<file path="src/rtl/mm_responder.sv">
// Main-memory responder for the data cache's miss/write-back port: accepts one
// read or write, completes it after LATENCY edges and pulses ready for one cycle.
module mm_responder #(
  parameter int DM_DATA_W_m1 = 7,
  parameter int DM_ADDR_W_m1 = 7,
  parameter int LATENCY      = 3
) (
  input  logic                    clk,
  input  logic                    rst_n,
  input  logic                    mm_read,
  input  logic                    mm_write,
  input  logic [DM_ADDR_W_m1:0]   addr,
  input  logic [DM_DATA_W_m1:0]   wdata,
  output logic [DM_DATA_W_m1:0]   rdata,
  output logic                    ready,
  output logic                    busy
);

  localparam int          DEPTH    = 2 ** (DM_ADDR_W_m1 + 1);
  localparam logic [3:0]  CNT_LOAD = 4'(LATENCY - 1);

  typedef enum logic [1:0] {
    IDLE = 2'd0,
    BUSY = 2'd1,
    DONE = 2'd2
  } state_e;

  state_e                 state_q, state_d;
  logic [3:0]             cnt_q, cnt_d;
  logic                   op_wr_q, op_wr_d;
  logic [DM_ADDR_W_m1:0]  addr_q, addr_d;
  logic [DM_DATA_W_m1:0]  wdata_q, wdata_d;
  logic [DM_DATA_W_m1:0]  rdata_q, rdata_d;
  logic [DM_DATA_W_m1:0]  mem_q [DEPTH];
  logic                   commit_s;

  // The array access happens on the BUSY->DONE edge, so DONE already sees the result.
  assign commit_s = (state_q == BUSY) && (cnt_q == 4'd0);

  // Next-state and datapath register updates.
  always_comb begin
    state_d = state_q;
    cnt_d   = cnt_q;
    op_wr_d = op_wr_q;
    addr_d  = addr_q;
    wdata_d = wdata_q;
    rdata_d = rdata_q;
    case (state_q)
      IDLE: begin
        if (mm_write || mm_read) begin
          state_d = BUSY;
          op_wr_d = mm_write;
          addr_d  = addr;
          wdata_d = wdata;
          cnt_d   = CNT_LOAD;
        end else begin
          state_d = IDLE;
        end
      end
      BUSY: begin
        if (cnt_q != 4'd0) begin
          cnt_d = cnt_q - 4'd1;
        end else begin
          state_d = DONE;
          if (!op_wr_q) begin
            rdata_d = mem_q[addr_q];
          end else begin
            rdata_d = rdata_q;
          end
        end
      end
      DONE:    state_d = IDLE;
      default: state_d = IDLE;
    endcase
  end

  // Control and latched-request registers.
  always_ff @(posedge clk or negedge rst_n) begin
    if (!rst_n) begin
      state_q <= IDLE;
      cnt_q   <= 4'd0;
      op_wr_q <= 1'b0;
      addr_q  <= '0;
      wdata_q <= '0;
      rdata_q <= '0;
    end else begin
      state_q <= state_d;
      cnt_q   <= cnt_d;
      op_wr_q <= op_wr_d;
      addr_q  <= addr_d;
      wdata_q <= wdata_d;
      rdata_q <= rdata_d;
    end
  end

  // Storage array; contents deliberately survive reset.
  always_ff @(posedge clk) begin
    if (commit_s && op_wr_q) begin
      mem_q[addr_q] <= wdata_q;
    end
  end

  assign rdata = rdata_q;
  assign ready = (state_q == DONE);
  assign busy  = (state_q != IDLE);

endmodule
</file>
<file path="config.mk">
export PLATFORM = ihp-sg13g2
export DESIGN_NAME = mm_responder
export DESIGN_NICKNAME = d
export VERILOG_FILES = /design/src/rtl/mm_responder.sv
export SDC_FILE = /design/constraint.sdc
export NUM_CORES = 2
export LEC_CHECK = 0
export BUFFER_PORTS_ARGS = -buffer_cell sg13g2_buf_4
export CORE_MARGIN = 22
export CORE_UTILIZATION = 60
export CTS_CLUSTER_DIAMETER = 150
export DETAILED_ROUTE_END_ITERATION = 12
export PLACE_DENSITY_LB_ADDON = 0.15
export RECOVER_POWER = 50
export SETUP_SLACK_MARGIN = 0.4
export SLEW_MARGIN = 25
export SYNTH_ARGS = -nofsm -noshare
export SYNTH_HDL_FRONTEND = slang
export SYNTH_SLANG_ARGS = --single-unit
</file>
<file path="constraint.sdc">
create_clock -name clk -period 2.4 [get_ports clk]
set_input_delay 0.36 -clock clk [delete_from_list [all_inputs] [get_ports clk]]
set_output_delay 0.36 -clock clk [all_outputs]
set_load 0.02 [all_outputs]
</file>
<file path="ihp-sg13g2_excerpts/config.mk">
# Some lines of ihp-sg13g2/config.mk
# A value set with ?= is a default, which the design's own settings replace.
export DONT_USE_CELLS += \
sg13g2_lgcp_1 \
sg13g2_sighold \
sg13g2_slgcp_1 \
sg13g2_dfrbp_2
export IO_PLACER_V ?= Metal2
export IO_PLACER_H ?= Metal3
export MIN_ROUTING_LAYER    ?= Metal2
export MAX_ROUTING_LAYER    ?= Metal5
</file>
<file path="ihp-sg13g2_excerpts/tech.lef">
# Some lines of ihp-sg13g2/lef/sg13g2_tech.lef
LAYER Metal1
  TYPE ROUTING ;
  DIRECTION HORIZONTAL ;
  PITCH 0.42 ;
  WIDTH 0.16 ;
END Metal1
LAYER Metal2
  TYPE ROUTING ;
  DIRECTION VERTICAL ;
  PITCH 0.48 ;
  WIDTH 0.20 ;
END Metal2
LAYER Metal3
  TYPE ROUTING ;
  DIRECTION HORIZONTAL ;
  PITCH 0.42 ;
  WIDTH 0.20 ;
END Metal3
LAYER Metal4
  TYPE ROUTING ;
  DIRECTION VERTICAL ;
  PITCH 0.48 ;
  WIDTH 0.20 ;
END Metal4
LAYER Metal5
  TYPE ROUTING ;
  DIRECTION HORIZONTAL ;
  PITCH 0.42 ;
  WIDTH 0.20 ;
END Metal5
# Some lines of ihp-sg13g2/lef/sg13g2_stdcell.lef
SITE CoreSite
  CLASS CORE ;
  SIZE 0.48 BY 3.78 ;
END CoreSite
</file>
<file path="ihp-sg13g2_excerpts/setRC.tcl">
# Some lines of ihp-sg13g2/setRC.tcl
# kohm/um and pF/um, for estimates until the routed wires are extracted.
set_layer_rc -layer Metal2 -resistance 2.53519E-03 -capacitance 1.69121E-04
set_layer_rc -layer Metal3 -resistance 1.54329E-03 -capacitance 1.82832E-04
set_layer_rc -layer Metal4 -resistance 6.31424E-04 -capacitance 1.66454E-04
set_layer_rc -layer Metal5 -resistance 6.84051E-04 -capacitance 8.57431E-05
set_wire_rc -signal -resistance 2.07259E-03 -capacitance 1.73072E-04
set_wire_rc -clock -resistance 2.48603E-03 -capacitance 1.44812E-04
</file>
<file path="ihp-sg13g2_excerpts/cells.lib">
/* Parts of the Liberty data used for synthesis and timing (excerpt, values as in the source). It
   holds, for a selection of cell families, the type with the most instances after synthesis. Some
   cells of the worst setup path after layout are included. Some of that path's arcs have their
   delay table, with only the index points near the path's slews and loads. Where several tables fit
   an arc's edges, the slowest sets its delay; tables that set no delay on this path are left out.
   Further tables are examples, with their first few index points only. Everything else is left out.
   */
/* ihp-sg13g2/lib/sg13g2_stdcell_typ_1p20V_25C.lib */
library (sg13g2_stdcell_typ_1p20V_25C) {
  delay_model : table_lookup;
  capacitive_load_unit (1,pf);
  leakage_power_unit : "1pW";
  time_unit : "1ns";
  voltage_unit : "1V";
  nom_temperature : 25;
  nom_voltage : 1.2;
  operating_conditions (sg13g2_stdcell_typ_1p20V_25C) {
    process : 1;
    temperature : 25;
    voltage : 1.2;
  }
  lu_table_template (TIMING_DELAY_7x7ds1) {
    variable_1 : input_net_transition;
    variable_2 : total_output_net_capacitance;
  }
  power_lut_template (passive_POWER_7x1ds1) {
    variable_1 : input_transition_time;
  }
  cell (sg13g2_buf_1) {
    area : 7.2576;
    cell_leakage_power : 110.317;
    pin (X) {
      direction : "output";
      function : "A";
      max_capacitance : 0.3;
      timing () {
        related_pin : "A";
        timing_sense : positive_unate;
        timing_type : combinational;
        cell_fall (TIMING_DELAY_7x7ds1) {
          index_1 ("0.0186, 0.0966, 0.174, 0.3294, 0.6408");
          index_2 ("0.0234, 0.039, 0.0648, 0.108, 0.18");
          values ( \
            "0.107891, 0.142774, 0.200168, 0.296146, 0.455843", \
            "0.142136, 0.177085, 0.234525, 0.330515, 0.491617", \
            "0.163464, 0.198522, 0.256115, 0.352066, 0.511884", \
            "0.194589, 0.229552, 0.287209, 0.383192, 0.54323", \
            "0.237272, 0.27227, 0.32979, 0.425438, 0.585066" \
          );
        }
      }
    }
    pin (A) {
      direction : "input";
      capacitance : 0.00226339;
    }
  }
  cell (sg13g2_dfrbpq_1) {
    area : 48.9888;
    cell_leakage_power : 510.516;
    pin (Q) {
      direction : "output";
      function : "IQ";
      max_capacitance : 0.3;
    }
    pin (CLK) {
      direction : "input";
      capacitance : 0.00276968;
      internal_power () {
        rise_power (passive_POWER_7x1ds1) {
          index_1 ("0.0186, 0.0966");
          values ( \
            "0.0110468, 0.0106605" \
          );
        }
      }
    }
    pin (D) {
      direction : "input";
      capacitance : 0.00141962;
    }
    pin (RESET_B) {
      direction : "input";
      capacitance : 0.00508666;
    }
    ff (IQ,IQN) {
      clear : "RESET_B'";
      clocked_on : "CLK";
      next_state : "D";
    }
  }
  cell (sg13g2_mux2_1) {
    area : 18.144;
    cell_leakage_power : 246.339;
    pin (X) {
      direction : "output";
      function : "(!S*A0)+(S*A1)";
      max_capacitance : 0.3;
      timing () {
        related_pin : "S";
        timing_sense : negative_unate;
        timing_type : combinational;
        when : "(A0 * !A1)";
        cell_fall (TIMING_DELAY_7x7ds1) {
          index_1 ("0.0966, 0.174");
          index_2 ("0.001, 0.0234");
          values ( \
            "0.171992, 0.237997", \
            "0.193266, 0.259153" \
          );
        }
      }
    }
    pin (A0) {
      direction : "input";
      capacitance : 0.00278055;
    }
    pin (A1) {
      direction : "input";
      capacitance : 0.00288461;
    }
    pin (S) {
      direction : "input";
      capacitance : 0.00505031;
    }
  }
  cell (sg13g2_nand3_1) {
    area : 9.072;
    pin (Y) {
      direction : "output";
      function : "!(A*B*C)";
      max_capacitance : 0.3;
      timing () {
        related_pin : "C";
        timing_sense : negative_unate;
        timing_type : combinational;
        cell_fall (TIMING_DELAY_7x7ds1) {
          index_1 ("0.0186, 0.0966");
          index_2 ("0.001, 0.0234, 0.039");
          values ( \
            "0.0571511, 0.192513, 0.285443", \
            "0.0828929, 0.223763, 0.317191" \
          );
        }
      }
    }
    pin (A) {
      direction : "input";
      capacitance : 0.00287977;
    }
    pin (B) {
      direction : "input";
      capacitance : 0.00300949;
    }
    pin (C) {
      direction : "input";
      capacitance : 0.00297917;
    }
  }
  cell (sg13g2_nor2_2) {
    area : 10.8864;
    cell_leakage_power : 165.861;
    pin (Y) {
      direction : "output";
      function : "!(A+B)";
      max_capacitance : 0.3;
    }
    pin (A) {
      direction : "input";
      capacitance : 0.00580332;
    }
    pin (B) {
      direction : "input";
      capacitance : 0.00560432;
    }
  }
  cell (sg13g2_nor2b_1) {
    area : 9.072;
    pin (Y) {
      direction : "output";
      function : "!(A+!B_N)";
      max_capacitance : 0.3;
      timing () {
        related_pin : "B_N";
        timing_sense : positive_unate;
        timing_type : combinational;
        cell_rise (TIMING_DELAY_7x7ds1) {
          index_1 ("0.0966, 0.174");
          index_2 ("0.001, 0.0234");
          values ( \
            "0.105429, 0.236985", \
            "0.126989, 0.258726" \
          );
        }
      }
    }
    pin (A) {
      direction : "input";
      capacitance : 0.00292348;
    }
    pin (B_N) {
      direction : "input";
      capacitance : 0.00226593;
    }
  }
}
</file>
Word level (Yosys, flattened, before mapping)
Memory sizes are Yosys's and may differ from the RTL's. A register that Yosys moved wholly into a read port is not among the register bits.
Index checks and enable logic that the tools add are counted.
Word-level totals
  register bits: 23
  bits in writable memories: 2048
  input bits: 20
  output and inout port bits: 10
  memories kept: 1
Memory list
  mem_q: depth 256, width 8, rd ports 1, clocked after memory_dff 1, wr ports 1, RTL line 34  | logic [DM_DATA_W_m1:0] mem_q [DEPTH];
Operators by class
  add/subtract/negate cells: 1
  eq/ne operators: 5
  mux-type cells: 8
  bitwise logic cells: 2
  reduce and logical (&&, ||, !) cells: 12
Operator list (count)
  4-bit 2-to-1 mux: 2
  4-bit one-hot mux with 2 select lines: 1
  3-bit AND reduction: 2
  4-bit logical NOT: 1
  2-bit inequality test (second input constant): 2
  2-bit one-hot mux with 2 select lines: 1
  2-bit nonzero test: 2
  4-bit nonzero test: 1
  4-bit by 1-bit subtractor with 4-bit output (second input constant): 1
  1-bit 2-to-1 mux: 3
  2-bit by 1-bit == test with 1-bit output (second input constant): 1
  2-bit == test (second input constant): 1
  1-bit logical AND: 2
  2-bit logical NOT: 1
  2-bit 2-to-1 mux: 1
  2-bit by 1-bit inequality test with 1-bit output (second input constant): 1
  1-bit NOT: 2
  2-bit AND reduction: 1
  1-bit logical NOT: 1
  1-bit logical OR: 1

Depth between registers and ports, before layout
  word-level depth: 5
  mapped depth: 12
  depth with buffers taken out: 8

Least setup slack after synthesis
OpenSTA, ideal clock, no wires.
  path kind: flip-flop to flip-flop
  from: reg addr_q[0]
  to: reg rdata_q[3] (netlist: rdata[3]), read port of mem_q
  library setup time: 0.127 ns
  arrival: 1.467 ns
  slack: 0.806 ns
  stages on the path, launching flop included: 10
  path buffers: 4
  clock period less this slack: 1.594 ns
  path through: dfrbpq_1 -> buf_2 -> buf_4 -> buf_8 -> buf_2 -> mux4_1 -> mux4_1 -> mux2_1 -> a221oi_1 -> a22oi_1
RTL lines
  from (decl): RTL line 31  | logic [DM_ADDR_W_m1:0] addr_q, addr_d;
  from (signal assigned): RTL line 90  | addr_q <= addr_d;
  to (decl): RTL line 33  | logic [DM_DATA_W_m1:0] rdata_q, rdata_d;

Final worst setup path
  from: reg cnt_q[1]
  to: mem mem_q[240][6] in the netlist's numbering
On the way
  cells in the longest elaborated chain, start to end: 5
Ends and longest elaborated chain
  from (decl): RTL line 29  | logic [3:0] cnt_q, cnt_d;
  from (signal assigned): RTL line 88  | cnt_q <= cnt_d;
  4-bit logical NOT: RTL line 38  | assign commit_s = (state_q == BUSY) && (cnt_q == 4'd0);
  1-bit logical AND: RTL line 38
  1-bit logical AND: RTL line 98  | if (commit_s && op_wr_q) begin
  1-bit 2-to-1 mux: RTL line 98
  1-bit 2-to-1 mux (implied by the code): RTL line 99  | mem_q[addr_q] <= wdata_q;
  to (decl): RTL line 34
No other way between the ends.

Cells and area after synthesis, for the excerpt's cell types
Cells by type
  mux2_1: count 2104, total area 38175.0 um^2
  dfrbpq_1: count 2079, total area 101847.7 um^2
  buf_1: count 277, total area 2010.4 um^2
  nor2_2: count 177, total area 1926.9 um^2
  nand3_1: count 45, total area 408.2 um^2
  nor2b_1: count 15, total area 136.1 um^2
  types not in the excerpt (27): count 1743, total area 35709.6 um^2
  total: count 6440, total area 180213.8 um^2

Cell delays on the worst setup path of the routed design
With extracted wires. A load is pins plus wire; the timer also models wire resistance, so a delay can differ from the table's value at that load.
Start of the path
  path kind: flip-flop to flip-flop
  launch clock arrival: 0.4358 ns
Arcs
  dfrbpq_1: timing arc CLK->Q, edge in and out rise->fall, wire delay to the input 0.0000 ns, input transition 0.0241 ns, load 0.0200 pF, arc delay 0.2034 ns, arrival at the output 0.6392 ns
  nor4_2: timing arc B->Y, edge in and out fall->rise, wire delay to the input 0.0003 ns, input transition 0.0692 ns, load 0.0086 pF, arc delay 0.1688 ns, arrival at the output 0.8083 ns
  nor2b_1: timing arc B_N->Y, edge in and out rise->rise, wire delay to the input 0.0001 ns, input transition 0.1350 ns, load 0.0153 pF, arc delay 0.2003 ns, arrival at the output 1.0086 ns
  nand2_1: timing arc B->Y, edge in and out rise->fall, wire delay to the input 0.0003 ns, input transition 0.1594 ns, load 0.0115 pF, arc delay 0.1269 ns, arrival at the output 1.1358 ns
  buf_8: timing arc A->X, edge in and out fall->fall, wire delay to the input 0.0001 ns, input transition 0.0897 ns, load 0.0502 pF, arc delay 0.1133 ns, arrival at the output 1.2493 ns
  nor2_2: timing arc A->Y, edge in and out fall->rise, wire delay to the input 0.0034 ns, input transition 0.0357 ns, load 0.0104 pF, arc delay 0.0731 ns, arrival at the output 1.3257 ns
  buf_4: timing arc A->X, edge in and out rise->rise, wire delay to the input 0.0001 ns, input transition 0.0686 ns, load 0.0361 pF, arc delay 0.1259 ns, arrival at the output 1.4517 ns
  nand3_1: timing arc C->Y, edge in and out rise->fall, wire delay to the input 0.0017 ns, input transition 0.0524 ns, load 0.0040 pF, arc delay 0.0867 ns, arrival at the output 1.5401 ns
  buf_1: timing arc A->X, edge in and out fall->fall, wire delay to the input 0.0000 ns, input transition 0.0803 ns, load 0.0721 pF, arc delay 0.2412 ns, arrival at the output 1.7813 ns
  buf_1: timing arc A->X, edge in and out fall->fall, wire delay to the input 0.0026 ns, input transition 0.2266 ns, load 0.0259 pF, arc delay 0.1794 ns, arrival at the output 1.9632 ns
  nor2_1: timing arc A->Y, edge in and out fall->rise, wire delay to the input 0.0004 ns, input transition 0.0884 ns, load 0.0046 pF, arc delay 0.0853 ns, arrival at the output 2.0489 ns
  buf_2: timing arc A->X, edge in and out rise->rise, wire delay to the input 0.0001 ns, input transition 0.1137 ns, load 0.0728 pF, arc delay 0.2048 ns, arrival at the output 2.2537 ns
  mux2_1: timing arc S->X, edge in and out rise->fall, wire delay to the input 0.0030 ns, input transition 0.1546 ns, load 0.0078 pF, arc delay 0.2080 ns, arrival at the output 2.4648 ns
End of the path
  arrival: 2.4649 ns
  data required time: 2.7202 ns
  slack: 0.2554 ns

==> reports/metrics.csv <==
metric,value,unit
slew_violations,0,
internal-power,87300,uW
period_needed,2.14,ns
timing.reg2reg.setup_slack,0.26,ns
area.growth.synth_to_final,18.7,%
irDropWorstVdd,19600,uV
core_area,0.298,mm^2
end_kind,register,
fp.dieW,592,um
holdCritPathClass,in2reg,
worstRegToRegCells,12,
ys_ff_latch,2079,
die-area,0.351,mm^2
syn-cell-area,0.180,mm^2
dr.pass1.iters,6,
netlist.area_leader.share,56.5,%
gp_congestion,0.492,
drive_gt1_share,12.1,%
yosysWarningCount,1,
grt_max_degree,17,
setup_viol,0,
clock_skew,0.0173,ns
finalCritPeriodShare,89.4,%
drv_cap,0,
tightest_slew,0.663,ns
cp.required,2.72,ns
vias,59100,
critPathLaunchType,register,
hold_depth,4,
viasPerCell,6.37,
drv_fanout,4,
outcome,finished with violations,
routed_wl,374000,um
grt_setup_unrepaired,yes,
finalHoldViolCount,0,
ys_types,33,
ys_seq_area_share,56.5,%
finish.utilization,71.8,%
numClockSinks,2079,
io_pins,30,
drc_errors,0,
worstSetupPathType,reg2reg,
synthTopCellsByArea,"dfrbpq_1 (57%), mux2_1 (21%), mux4_1 (11%)",
maxSlewHeadroom,73.6,%
ff_latch_area,0.102,mm^2
initial_utilization,60.5,%
switchingPower,26600,uW
clockRootBuffer,buf_16,
port_buffers,29,
std_cell_rows,144,
power_frac_seq,45.8,%
antenna_found_initial,4,
swShare,23.3,%
yosysTopAreaCell,dfrbpq_1,
routedWlPerCell,40.3,um
power_frac_comb,26.0,%
dpl_worst_slack,0.0165,ns
grt_pass1_wl,535000,um
multi_input_area,0.0671,mm^2
avgSynthCellArea,28.0,um^2
gr-usage-metal3,21.6,%
clk_latency,0.45,ns
use_metal2,31.8,%
r2r-end,mem_q[240][6],
fill_cells,11500,
p_leak,6.94,uW
r2r_start,cnt_q[1],
grt_overflow,0,
min_from,mm_read,
drt_iter0_markers,3549,
cts_max_path_buffers,4,
holdPathEnd,op_wr_q,
cts_buffers,341,
fin_nets,9266,
worstPathArrival,2.46,ns
timing.hold.ws,0.150,ns
grt_pass1_vias,63000,
tap_cells,0,
cts_tree,done,
path_clk_slew,0.02,ns
ant_nets,0,
die_y,592,um
powerDensity,532,mW/mm^2
use_metal4,0.810,%
violations,fanout limit,
grt_util_all_layers,13.3,%
grt-busiest-layer,Metal2,
max_freq,466,MHz
htreeDepth,6,
worst_slack,0.255,ns
setup-tns-final,0,ns
clkPwrFrac,28.2,%
syn_inst,6440,
dp_hpwl,276000,um
worstPathMaxFanout,8,
==> final cells by class <==
| class | instances | share of cell area [%] |
|---|---|---|
| repair buffers | 1200 | 6.48 |
| flip-flops and latches | 2079 | 47.6 |
| clock inverters | 1 | 0.00254 |
| multi-input cells | 3553 | 31.4 |
| inverters | 23 | 0.0611 |
| clock buffers | 353 | 7.48 |
| diodes | 22 | 0.0560 |
| tie cells | 2048 | 6.95 |
==> through the flow <==
stage	cells	power, uW	instance area (um^2)
floorplan	8487	71600	195000
global placement	8701	80400	193000
detailed placement	8701	80800	193000
CTS	9176	113000	212000
global route	9272	117000	214000
finish	9279	114000	214000
==> cell usage after synthesis <==
master / number
buf_8: 224
nor4_1: 7
and4_1: 2
dfrbpq_1: 2079
or2_1: 4
nor4_2: 1
nand2_2: 1
mux4_1: 531
a21oi_1: 48
nor3_1: 8
a21o_1: 6
buf_4: 204
nand3_1: 45
nand2_1: 92
a22oi_1: 86
and3_1: 2
inv_1: 22
mux2_1: 2104
nand2b_1: 95
nor2b_2: 1
or3_1: 3
and2_1: 10
buf_2: 75
nand4_1: 12
inv_2: 1
nor2_1: 137
nor2_2: 177
a221oi_1: 40
buf_1: 277
tiehi: 1
buf_16: 4
nor2b_1: 15
o21ai_1: 126
==> worst max-delay path, stage by stage (launching register included) <==
cell and delay [ns]:
dfrbpq_1 0.20, nor4_2 0.17, nor2b_1 0.20, nand2_1 0.13, buf_8 0.11, nor2_2 0.07, buf_4 0.13, nand3_1 0.09
buf_1 0.24, buf_1 0.18, nor2_1 0.09, buf_2 0.20, mux2_1 0.21
==> power by group through the flow <==
stage | sequential [uW] | clock [uW] | combinational, uW
final | 52100 | 32100 | 29600
after global routing | 52300 | 33300 | 31000
after CTS | 52100 | 32100 | 29100
after detailed placement | 52500 | 0 | 28300
after global placement | 52400 | 0 | 28000
after floorplan | 51800 | 0 | 19800
==> how the worst max path moves through the flow <==
stage,to,from,slack (ns)
2_1_floorplan,rdata[3],addr_q[0],0.81
3_3_place_gp,rdata[5],addr_q[0],0.07
3_5_place_dp,rdata[4],addr_q[2],0.02
4_1_cts,rdata[4],addr_q[2],0.25
5_1_grt,mem_q[170][4],cnt_q[1],0.09
6_report,mem_q[240][6],cnt_q[1],0.26
==> cells by family (layout without fill, tap and decap cells) <==
family	count (synthesis)	count (layout)	share of synthesized area (%)
and+or+nand+nor	612	612	3.07
AOI/OAI and AO/OA	306	306	1.76
buffers and inverters	807	1577	6.24
DFF	2079	2079	56.5
muxes	2635	2635	32.4
other	1	2070	0.00403
==> timing repair <==
| item | 4_1_cts | 5_1_grt |
|---|---|---|
| setup buffers | 110 | 81 |
| pin swaps | 96 | 97 |
| endpoints found under the hold margin | 11 | 0 |
| hold buffers | 11 | 0 |
| setup endpoints to repair | 1902 | 1808 |
| gates resized for setup | 230 | 127 |
==> flip-flops by register name (all words and copies together), names as in the netlist <==
register and count:
cnt_q 4, rdata 8, op_wr_q 1, addr_q 8, state_q 2, wdata_q 8, mem_q 2048
==> per-layer routing <==
metal	up-vias	wire [um]
Metal3	1417	165000
Metal5	-	1280
Metal1	29300	-
Metal4	56	14600
Metal2	28300	193000
==> cell usage in the layout (no fill, tap or decap), types with 10 or more instances in the layout <==
| cell | netlist | routed |
|---|---|---|
| a21oi_2 | 0 | 10 |
| inv_1 | 22 | 21 |
| buf_1 | 277 | 593 |
| o21ai_1 | 126 | 126 |
| nor2_1 | 137 | 180 |
| dlygate4sd3_1 | 0 | 11 |
| nand2b_1 | 95 | 95 |
| buf_16 | 4 | 356 |
| buf_8 | 224 | 211 |
| nor2b_1 | 15 | 14 |
| nor2_2 | 177 | 134 |
| a22oi_1 | 86 | 86 |
| a221oi_1 | 40 | 40 |
| mux2_2 | 0 | 10 |
| a21oi_1 | 48 | 38 |
| nand4_1 | 12 | 12 |
| antennanp | 0 | 22 |
| buf_2 | 75 | 233 |
| dfrbpq_1 | 2079 | 2076 |
| mux4_1 | 531 | 531 |
| mux2_1 | 2104 | 2094 |
| nand2_1 | 92 | 90 |
| nand3_1 | 45 | 45 |
| buf_4 | 204 | 149 |
| tiehi | 1 | 2048 |
Power figures use the tool's default switching activity.
